## config.mk

```make
export PLATFORM = ihp-sg13g2
export DESIGN_NAME = cruise_controller
export DESIGN_NICKNAME = d
export VERILOG_FILES = /design/src/rtl/cruise_pkg.sv /design/src/rtl/cruise_speed_model.sv /design/src/rtl/cruise_controller.sv
export SDC_FILE = /design/constraint.sdc
export NUM_CORES = 1
export LEC_CHECK = 0
export BUFFER_PORTS_ARGS = -buffer_cell sg13g2_buf_4
export CORE_ASPECT_RATIO = 0.75
export CORE_UTILIZATION = 61
export CTS_CLUSTER_DIAMETER = 30
export DETAILED_ROUTE_END_ITERATION = 12
export PLACE_DENSITY_LB_ADDON = 0.15
export SLEW_MARGIN = 30
export SYNTH_ARGS = -nofsm -noshare
export SYNTH_HDL_FRONTEND = slang
export SYNTH_SLANG_ARGS = --single-unit
```

## constraint.sdc

```tcl
create_clock -name clk -period 1.97 [get_ports clk]
set_clock_uncertainty 0.2 [all_clocks]
set_input_delay 0.197 -clock clk [delete_from_list [all_inputs] [get_ports clk]]
set_output_delay 0.197 -clock clk [all_outputs]
set_load 0.01 [all_outputs]
```

## src/rtl/cruise_pkg.sv

```systemverilog
// Shared state encodings and default tuning constants for the cruise-control slice.
package cruise_pkg;

  typedef enum logic [1:0] {
    ST_OFF     = 2'b00,
    ST_CRUISE  = 2'b01,
    ST_STANDBY = 2'b10
  } cruise_state_e;

  localparam int unsigned MIN_CRUISE = 45;
  localparam int unsigned MAX_SPEED  = 250;
  localparam int unsigned BRAKE_DEC  = 2;

endpackage

```

## src/rtl/cruise_speed_model.sv

```systemverilog
// Vehicle-speed register: brake, throttle, cruise-hold tracking or drag, all saturating.
module cruise_speed_model #(
  parameter int unsigned SPEED_W   = 8,
  parameter int unsigned MAX_SPEED = 250,
  parameter int unsigned BRAKE_DEC = 2
) (
  input  logic               clk,
  input  logic               clear_n,
  input  logic               brake,
  input  logic               throttle,
  input  logic               hold,
  input  logic [SPEED_W-1:0] target,
  output logic [SPEED_W-1:0] speed
);

  localparam logic [SPEED_W:0] DEC_X = (SPEED_W + 1)'(BRAKE_DEC);
  localparam logic [SPEED_W:0] MAX_X = (SPEED_W + 1)'(MAX_SPEED);
  localparam logic [SPEED_W:0] ONE_X = (SPEED_W + 1)'(1);

  logic [SPEED_W-1:0] speed_q, speed_d;
  logic [SPEED_W:0]   wide, diff, sum, drag;

  always_comb begin
    wide    = {1'b0, speed_q};
    diff    = wide - DEC_X;
    sum     = wide + ONE_X;
    drag    = wide - ONE_X;
    speed_d = speed_q;
    // A set top bit in the extended difference means the subtraction went below zero.
    if (brake) begin
      speed_d = diff[SPEED_W] ? '0 : diff[SPEED_W-1:0];
    end else if (throttle) begin
      speed_d = (sum > MAX_X) ? MAX_X[SPEED_W-1:0] : sum[SPEED_W-1:0];
    end else if (hold) begin
      if (speed_q < target)      speed_d = sum[SPEED_W-1:0];
      else if (speed_q > target) speed_d = drag[SPEED_W-1:0];
    end else begin
      speed_d = drag[SPEED_W] ? '0 : drag[SPEED_W-1:0];
    end
  end

  always_ff @(posedge clk or negedge clear_n) begin
    if (!clear_n) speed_q <= '0;
    else          speed_q <= speed_d;
  end

  assign speed = speed_q;

endmodule

```

## src/rtl/cruise_controller.sv

```systemverilog
// Cruise sequencing FSM and set-point register; the speed model is a sub-module.
module cruise_controller
  import cruise_pkg::*;
#(
  parameter int unsigned SPEED_W    = 8,
  parameter int unsigned MIN_CRUISE = cruise_pkg::MIN_CRUISE,
  parameter int unsigned MAX_SPEED  = cruise_pkg::MAX_SPEED,
  parameter int unsigned BRAKE_DEC  = cruise_pkg::BRAKE_DEC
) (
  input  logic               clk,
  input  logic               clear_n,
  input  logic               off,
  input  logic               brake,
  input  logic               cancel,
  input  logic               set,
  input  logic               resume,
  input  logic               accel,
  input  logic               coast,
  input  logic               throttle,
  output logic [SPEED_W-1:0] speed,
  output logic [SPEED_W-1:0] cruise_speed,
  output logic [1:0]         cruise_state,
  output logic               cruise_active
);

  localparam logic [SPEED_W:0]   MAX_X = (SPEED_W + 1)'(MAX_SPEED);
  localparam logic [SPEED_W:0]   MIN_X = (SPEED_W + 1)'(MIN_CRUISE);
  localparam logic [SPEED_W:0]   ONE_X = (SPEED_W + 1)'(1);
  localparam logic [SPEED_W-1:0] MIN_N = SPEED_W'(MIN_CRUISE);

  cruise_state_e      state_q, state_d;
  logic [SPEED_W-1:0] cs_q, cs_d;
  logic               active_q, active_d;
  logic [SPEED_W:0]   cs_inc, cs_dec;
  logic               speed_ok;

  cruise_speed_model #(
    .SPEED_W  (SPEED_W),
    .MAX_SPEED(MAX_SPEED),
    .BRAKE_DEC(BRAKE_DEC)
  ) u_speed (
    .clk     (clk),
    .clear_n (clear_n),
    .brake   (brake),
    .throttle(throttle),
    .hold    (state_q == ST_CRUISE),
    .target  (cs_q),
    .speed   (speed)
  );

  always_comb begin
    state_d  = state_q;
    cs_d     = cs_q;
    speed_ok = (speed >= MIN_N);
    cs_inc   = {1'b0, cs_q} + ONE_X;
    cs_dec   = {1'b0, cs_q} - ONE_X;
    case (state_q)
      ST_OFF: begin
        // Higher-priority commands pre-empt set, so they simply leave OFF in place.
        if (!off && !brake && !cancel && set && speed_ok) begin
          state_d = ST_CRUISE;
          cs_d    = speed;
        end
      end
      ST_CRUISE: begin
        if (off)                  state_d = ST_OFF;
        else if (brake || cancel) state_d = ST_STANDBY;
        else if (set)             cs_d = speed;
        else if (resume)          cs_d = cs_q;
        else if (accel)           cs_d = (cs_inc > MAX_X) ? MAX_X[SPEED_W-1:0] : cs_inc[SPEED_W-1:0];
        else if (coast)           cs_d = (cs_dec[SPEED_W] || cs_dec < MIN_X) ? MIN_N : cs_dec[SPEED_W-1:0];
      end
      ST_STANDBY: begin
        if (off) begin
          state_d = ST_OFF;
        end else if (brake || cancel) begin
          state_d = ST_STANDBY;
        end else if (set) begin
          if (speed_ok) begin
            state_d = ST_CRUISE;
            cs_d    = speed;
          end
        end else if (resume && cs_q >= MIN_N) begin
          state_d = ST_CRUISE;
        end
      end
      default: state_d = ST_OFF;
    endcase
    if (state_d == ST_OFF) cs_d = '0;
    active_d = (state_d == ST_CRUISE);
  end

  always_ff @(posedge clk or negedge clear_n) begin
    if (!clear_n) begin
      state_q  <= ST_OFF;
      cs_q     <= '0;
      active_q <= 1'b0;
    end else begin
      state_q  <= state_d;
      cs_q     <= cs_d;
      active_q <= active_d;
    end
  end

  assign cruise_speed  = cs_q;
  assign cruise_state  = state_q;
  assign cruise_active = active_q;

endmodule
```

==> flow_summary.toml, run 1 <==
[run_status]
status = "finished, final reports clean"

[cells_and_area]
post-route-util_pct = 71.3
diodes = 0
nets = 396
regArea_um2 = 882
fillerInstances = 334
multi_input_area_um2 = 2780
drive_above_1_share_pct = 11.1
area_growth_pct = 11.5

[grt]
grt_busiest_layer = "Metal2"
grt_pass1_wl_um = 15400
first_global_vias = 2557
overflow = 0
grt_max_degree = 9
grt_util_metal3_pct = 18.4
grt_use_metal4_pct = 0
antenna_found_initial = 0
grt_usage_pct = 9.90
use_metal2_pct = 21.5

[clock_tree]
clkTransAtPathRegs_ns = 0.04
clk_latency_ns = 0.20
cts_sinks = 18
cts_tree = "built"
h-tree-depth = 2
clock-root-buffer = "buf_4"
cts_buffers = 5
postCtsSetupBuffers = 0
clock_path_buffers = 2

[synthesis]
yosysTopAreaCell = "dfrbpq_1"
synth-seq-cells = 18
ys_seq_area_share_pct = 21.6
synth_nets = 345
synth_top_area_share_pct = 21.6
synth_cell_types = 35
yosys_warnings = 1
syn_avg_cell_area_um2 = 12.2
ys.flop_type = "dfrbpq_1"
syn_inst = 335
netlist_area_um2 = 4090
synth_area_leaders = "dfrbpq_1 (22%), o21ai_1 (8.6%), a21oi_1 (7.1%)"

[die]
die_h_um = 106
dieArea_um2 = 13700
fp.dieW_um = 130
n_tap_cell = 0
rows = 18
pin_count = 29
core_area_um2 = 6400
start_util_pct = 63.9

[drt]
drc = 0
drt_iter0_drc = 109
route.vias.total = 2502
ant_nets = 0
via_per_inst = 6.48
wl_metal2_um = 4310
wl_metal3_um = 4960
first_pass_iters = 4
metal4_length_um = 178
wl_um = 9450
wl_per_cell_um = 24.5

[sta]
relSlewSlack_pct = 87.6
drv_fanout = 0
tightestPinTransition_ns = 0.310
max_freq_mhz = 561
rsz0062_at_grt = "false"
layout_setup_ws_ns = 0.188
hold_violations = 0
fin_crit_ns = 1.78
drv_slew = 0
setup_viol = 0
tns_ns = 0
final.period_utilization_pct = 90.4

[pwr]
power_density_nw_per_um2 = 367
ir_worst_vdd_uv = 5910
p_leak_nw = 138

[worst_hold_path]
min_path_type = "in2reg"

[worst_setup_path]
crit_required_ns = 1.83
arrival_ns = 1.64
crit_fanout = 7
path_class = "reg2reg"
startpoint_type = "flop"
endpoint_kind = "flop"

[placed_design]
gp_congestion = 0.490
io_buffers = 28
dp_slack_ns = 0.230
hpwl_um = 7490

[flow_run]
cap_violations = 0
logic make-up after synthesis:
logic type                Yosys count  synth area share [%]
and+or+nand+nor                   153                  33.8
AOI/OAI and AO/OA                  99                  24.4
buffers and inverters              40                  10.4
DFF                                18                  21.6
xor gates and xnor gates           16                  5.68
muxes                               9                  4.08
path summary, 6_finish.rpt:
| kind | slack (ns) | start | cells past startpoint | endpoint |
|---|---|---|---|---|
| max in group asynchronous | 0.88 | clear_n | 3 | u_speed.speed[2] |
| worst min register to register | 0.20 | cruise_speed[7] | 2 | cruise_speed[7] |
| worst min-delay path | 0.10 | cancel | 4 | cruise_active |
| min in group asynchronous | 0.35 | clear_n | 2 | u_speed.speed[6] |
| worst max-delay path | 0.19 | u_speed.speed[3] | 8 | u_speed.speed[3] |
| worst max register to register | 0.19 | u_speed.speed[3] | 8 | u_speed.speed[3] |
metal layers:
layer | share of wire, % | vias up
Metal3 | 52 | 51
Metal4 | 1.9 | 0
Metal5 | 0 | -
Metal2 | 46 | 1167
Metal1 | - | 1284
stage by stage:
| step | instance area (um2) | power, mW | cells | hold WS (ns) |
|---|---|---|---|---|
| finish | 4560 | 1.68 | 386 | 0.104 |
| floorplan | 4090 | 1.25 | 335 | 0.0529 |
| global route | 4560 | 1.77 | 386 | 0.109 |
| detailed placement | 4450 | 1.46 | 377 | 0.146 |
| CTS | 4560 | 1.66 | 386 | 0.0994 |
| global placement | 4450 | 1.45 | 377 | 0.143 |
placed cells by master, fill, tap and decap left out:
cell,instances
nand3_1,10
or4_1,2
a221oi_1,7
nand3b_1,1
inv_1,12
nand4_1,6
nand2b_1,19
buf_1,43
buf_2,1
nor4_1,3
dlygate4sd3_1,2
a21oi_1,32
nor3_1,10
dfrbpq_1,18
nand2_1,24
or2_1,8
and2_1,12
a21o_1,10
xor2_1,4
and4_1,4
a22oi_1,9
nor3_2,2
mux2_2,2
nor2_1,31
nor4_2,1
a21oi_2,2
xnor2_1,12
mux2_1,7
nor2b_2,1
buf_4,33
and3_1,2
o21ai_1,39
nor2b_1,16
nand2b_2,1
cell type report:
type	count	share of cell area, %
Multi-Input combinational cell	277	61.0
Sequential cell	18	19.3
Timing Repair Buffer	74	16.7
Clock inverter	2	0.239
Clock buffer	5	1.59
Inverter	10	1.19
worst max-delay path, stage by stage, from the launching register on:
cell and delay, ns:
dfrbpq_1 0.19, buf_1 0.17, xnor2_1 0.13, nand4_1 0.17, nor3_1 0.28, buf_1 0.20, nand2b_1 0.10, a221oi_1 0.08
a21oi_1 0.11
Yosys cell counts, types with 8 or more instances:
library cell,number
nor2_1,31
or2_1,8
xnor2_1,12
nand2_1,24
and2_1,12
buf_1,14
a22oi_1,9
a21o_1,10
inv_1,10
dfrbpq_1,18
nand2b_1,19
nor2b_1,16
a21oi_1,32
nor3_1,10
nand3_1,10
o21ai_1,39
report_power, final:
part	internal [mW]	switching (mW)	total [mW]
sequential	0.585	0.0691	0.654
clock	0.0965	0.0988	0.195
combinational	0.368	0.459	0.827
registers in the layout, summed over array words and instances, names as in the netlist:
name	cells
cruise_speed	8
cruise_state	1
u_speed.speed	8
cruise_active	1
what timing repair did:
action,CTS,global route
endpoints found under the hold margin,3,0
resized for setup,0,0
hold buffers,2,0
Power figures use the tool's default switching activity.
==> run 2: changes to the inputs <==
CORE_MARGIN = 22   (was unset)
==> flow_summary.toml, run 2 (synthesis gave the netlist of run 1 again) <==
[grt]
grt_busiest_layer = "Metal2"
antenna_found_initial = 0
first_global_vias = 2539
grt_util_metal3_pct = 14.8
grt_usage_pct = 8.30
grt_pass1_wl_um = 15200
overflow = 0
grt_max_degree = 9
use_metal2_pct = 19.0
grt_use_metal4_pct = 0

[sta]
tightestPinTransition_ns = 0.422
tns_ns = 0
hold_violations = 0
relSlewSlack_pct = 83.2
rsz0062_at_grt = "false"
drv_slew = 0
setup_viol = 0
fin_crit_ns = 1.81
drv_fanout = 0
final.period_utilization_pct = 92.1
max_freq_mhz = 551

[worst_setup_path]
reg2reg_slack_ns = 0.16
path_class = "reg2reg"
crit_required_ns = 1.82
worstRegToRegCells = 8
endpoint_kind = "flop"
crit_fanout = 8
startpoint_type = "flop"
arrival_ns = 1.66

[clock_tree]
clock_path_buffers = 2
cts_buffers = 5
clkTransAtPathRegs_ns = 0.04
cts_sinks = 18
h-tree-depth = 2
clk_latency_ns = 0.19
cts_tree = "built"
postCtsSetupBuffers = 0
clock-root-buffer = "buf_4"

[drt]
drc = 0
wl_per_cell_um = 24.0
wl_um = 9220
via_per_inst = 6.34
first_pass_iters = 4
route.vias.total = 2441
ant_nets = 0
drt_iter0_drc = 95

[die]
dieArea_um2 = 15900
fp.dieW_um = 139
start_util_pct = 63.9
pin_count = 29
die_h_um = 115
n_tap_cell = 0
core_area_um2 = 6400
rows = 18

[cells_and_area]
area_growth_pct = 11.3
diodes = 0
post-route-util_pct = 71.1
layout_common_cells = "buf_1 (43), o21ai_1 (39), buf_4 (33), a21oi_1 (32), nor2_1 (31)"
nets = 395
final_common_cell = "buf_1"
finalInstanceArea_um2 = 4550
drive_above_1_share_pct = 10.9

[pwr]
ir_worst_vdd_uv = 3320
power_density_nw_per_um2 = 361
finalPower_mw = 1.64
p_leak_nw = 142

[placed_design]
io_buffers = 28
placed_cell_area_um2 = 4440
hpwl_um = 7470
gp_congestion = 0.529

[flow_run]
cap_violations = 0

[worst_hold_path]
min_path_type = "in2reg"
whs_path_depth = 3

[run_status]
status = "finished, final reports clean"
-- run 2: cell count changes in the layout (fill, tap and decap cells not counted), sizes merged --
cell,previous run,this run
buf,77,76
-- run 2: timing repair --
| item | 4_1_cts | 5_1_grt |
|---|---|---|
| hold buffers | 2 | 0 |
| hold endpoints to repair | 3 | 0 |
| resized for setup | 0 | 0 |
-- run 2: stage by stage --
stage / hold slack (ns) / cells / worst slack (ns)
finish: 0.110 / 385 / 0.156
global route: 0.121 / 385 / 0.0583
CTS: 0.102 / 385 / 0.197
detailed placement: 0.142 / 376 / 0.211
global placement: 0.133 / 376 / 0.239
floorplan: 0.0529 / 335 / 0.433
-- run 2: final cells by class --
cell class | instances | area (um2)
fill | 324 | 1850
clock inverter | 2 | 10.9
inverter | 10 | 54.4
timing repair buffer | 73 | 751
clock buffer | 5 | 72.6
multi-input combinational | 277 | 2780
sequential | 18 | 882
-- run 2: worst max-delay path: stages (launching register included) --
cell      delay (ns)
dfrbpq_1        0.25
buf_1           0.19
nor4_2          0.21
and3_1          0.19
a21o_1          0.19
nor3_2          0.09
a221oi_1        0.17
a21o_1          0.10
nand3_1         0.09
-- run 2: final timing paths --
path	startpoint	endpoint
min reg2reg	u_speed.speed[0]	u_speed.speed[0]
min in group asynchronous	clear_n	u_speed.speed[0]
max in group asynchronous	clear_n	u_speed.speed[4]
min	throttle	u_speed.speed[3]
max reg2reg	u_speed.speed[4]	u_speed.speed[2]
max	u_speed.speed[4]	u_speed.speed[2]
-- run 2: routing by layer --
metal   wire, um  vias up
Metal1         -     1280
Metal2      4300     1133
Metal3      4790       28
Metal5         0        -
Metal4       127        0
-- run 2: power by group --
group	switching, mW	internal [mW]
clock	0.0868	0.0963
sequential	0.0719	0.586
combinational	0.441	0.363
total	0.599	1.05
==> run 3: changes to the inputs <==
CAP_MARGIN = 30   (was unset)
CORE_ASPECT_RATIO = 1.5   (was 0.75)
==> flow_summary.toml, run 3 (synthesis gave the netlist of run 1 again) <==
[run_status]
status = "finished, final reports clean"

[drt]
route.vias.total = 2559
drc = 0
wl_um = 9510
first_pass_iters = 4
wl_per_cell_um = 24.9
drt_iter0_drc = 260
ant_nets = 0
via_per_inst = 6.70

[worst_setup_path]
crit_required_ns = 1.82
startpoint_type = "flop"
crit_fanout = 7
path_class = "reg2reg"
arrival_ns = 1.63
path_cells = "and2_1 -> a21oi_1 -> o21ai_1 -> nand2_1 -> a221oi_1 -> buf_1 -> a21oi_1 -> nor3_1"
max_stage_delay_ns = 0.32
endpoint_kind = "flop"
slowest_stage = "a221oi_1"
cp_common_cell = "a21oi_1"

[grt]
use_metal2_pct = 25.8
grt_util_metal3_pct = 8.78
grt_pass1_wl_um = 14900
grt_busiest_layer = "Metal2"
antenna_found_initial = 0
grt_max_degree = 9
grt_usage_pct = 8.25
first_global_vias = 2284
overflow = 0
grt_use_metal4_pct = 0.624

[placed_design]
dp.cells = 374
placed_cell_area_um2 = 4430
dp_slack_ns = 0.229
io_buffers = 28
hpwl_um = 7680
gp_congestion = 0.490

[cells_and_area]
finalInstanceArea_um2 = 4530
regArea_um2 = 882
area_growth_pct = 10.6
nets = 392
layout_common_cells = "o21ai_1 (39), buf_1 (39), buf_4 (33), a21oi_1 (32), nor2_1 (31)"
drive_above_1_share_pct = 11.5
instances_no_fill = 382
multi_input_area_um2 = 2780
fillerInstances = 357
diodes = 0

[clock_tree]
clk_latency_ns = 0.19
cts_buffers = 5
clock-root-buffer = "buf_4"
cts_tree = "built"
h-tree-depth = 2
postCtsSetupBuffers = 0
cts_sinks = 18
clock_path_buffers = 2
postCtsResizedCells = 0
clkTransAtPathRegs_ns = 0.04

[sta]
max_freq_mhz = 562
tns_ns = 0
drv_fanout = 0
fin_crit_ns = 1.78
relSlewSlack_pct = 85.0
hold_violations = 0
tightestPinTransition_ns = 0.376
drv_slew = 0
rsz0062_at_grt = "false"
final.period_utilization_pct = 90.3
setup_viol = 0
layout_setup_ws_ns = 0.190

[worst_hold_path]
min_path_type = "in2async"

[die]
rows = 26
die_h_um = 144
start_util_pct = 62.4
fp.dieW_um = 111
pin_count = 29
core_area_um2 = 6560
dieArea_um2 = 16000
n_tap_cell = 0

[flow_run]
cap_violations = 0

[pwr]
p_leak_nw = 148
ir_worst_vdd_uv = 4060
power_density_nw_per_um2 = 362
[run 3: cell types whose count changed in the layout (fill, tap and decap cells not counted)]
cell / previous run / this run
buf_1: 43 / 39
buf_2: 0 / 2
dlygate4sd3_1: 2 / 1
[run 3: layout make-up]
type | instances | share of cell area (%)
clock inverter | 2 | 0.240
clock buffer | 5 | 1.60
timing repair buffer | 70 | 16.0
multi-input combinational | 277 | 61.5
sequential | 18 | 19.5
inverter | 10 | 1.20
[run 3: critical path: cells and delay by family, from the launching register on]
family	cells	cell delay, ns
AND/OR/NAND/NOR	3	0.34
AO/OA/AOI/OAI	4	0.64
flip-flops	1	0.27
buffers and inverters	1	0.18
[run 3: routing by layer]
layer	vias up	wire length, um
Metal5	-	5
Metal3	131	3160
Metal2	1150	5390
Metal4	2	961
Metal1	1276	-
[run 3: timing repair]
| item | CTS | global route |
|---|---|---|
| hold buffers | 1 | 0 |
| setup endpoints to repair | 0 | 0 |
| hold endpoints to repair | 1 | 0 |
[run 3: stage by stage]
step | total power [mW] | hold WS (ns) | utilization, %
after global routing | 1.74 | 0.00281 | 69.0
after detailed placement | 1.45 | 0.140 | 67.5
after global placement | 1.43 | 0.137 | 67.5
final | 1.64 | 0.0162 | 69.0
after floorplan | 1.25 | 0.0529 | -
after CTS | 1.64 | 0.0128 | 69.0
[run 3: worst paths after layout]
path                                   from               end  slack [ns]  cells after the start
max                        u_speed.speed[3]   cruise_speed[7]        0.19                      8
min                                 clear_n  u_speed.speed[6]        0.02                      1
max reg2reg                u_speed.speed[3]   cruise_speed[7]        0.19                      8
min reg2reg                 cruise_speed[3]   cruise_speed[3]        0.20                      2
max in group asynchronous           clear_n   cruise_speed[4]        1.25                      2
min in group clk                      brake  u_speed.speed[6]        0.10                      4
[run 3: report_power, final]
part	switching (mW)	internal [mW]
Clock	0.0894	0.0963
Combinational	0.426	0.362
Sequential	0.0787	0.586
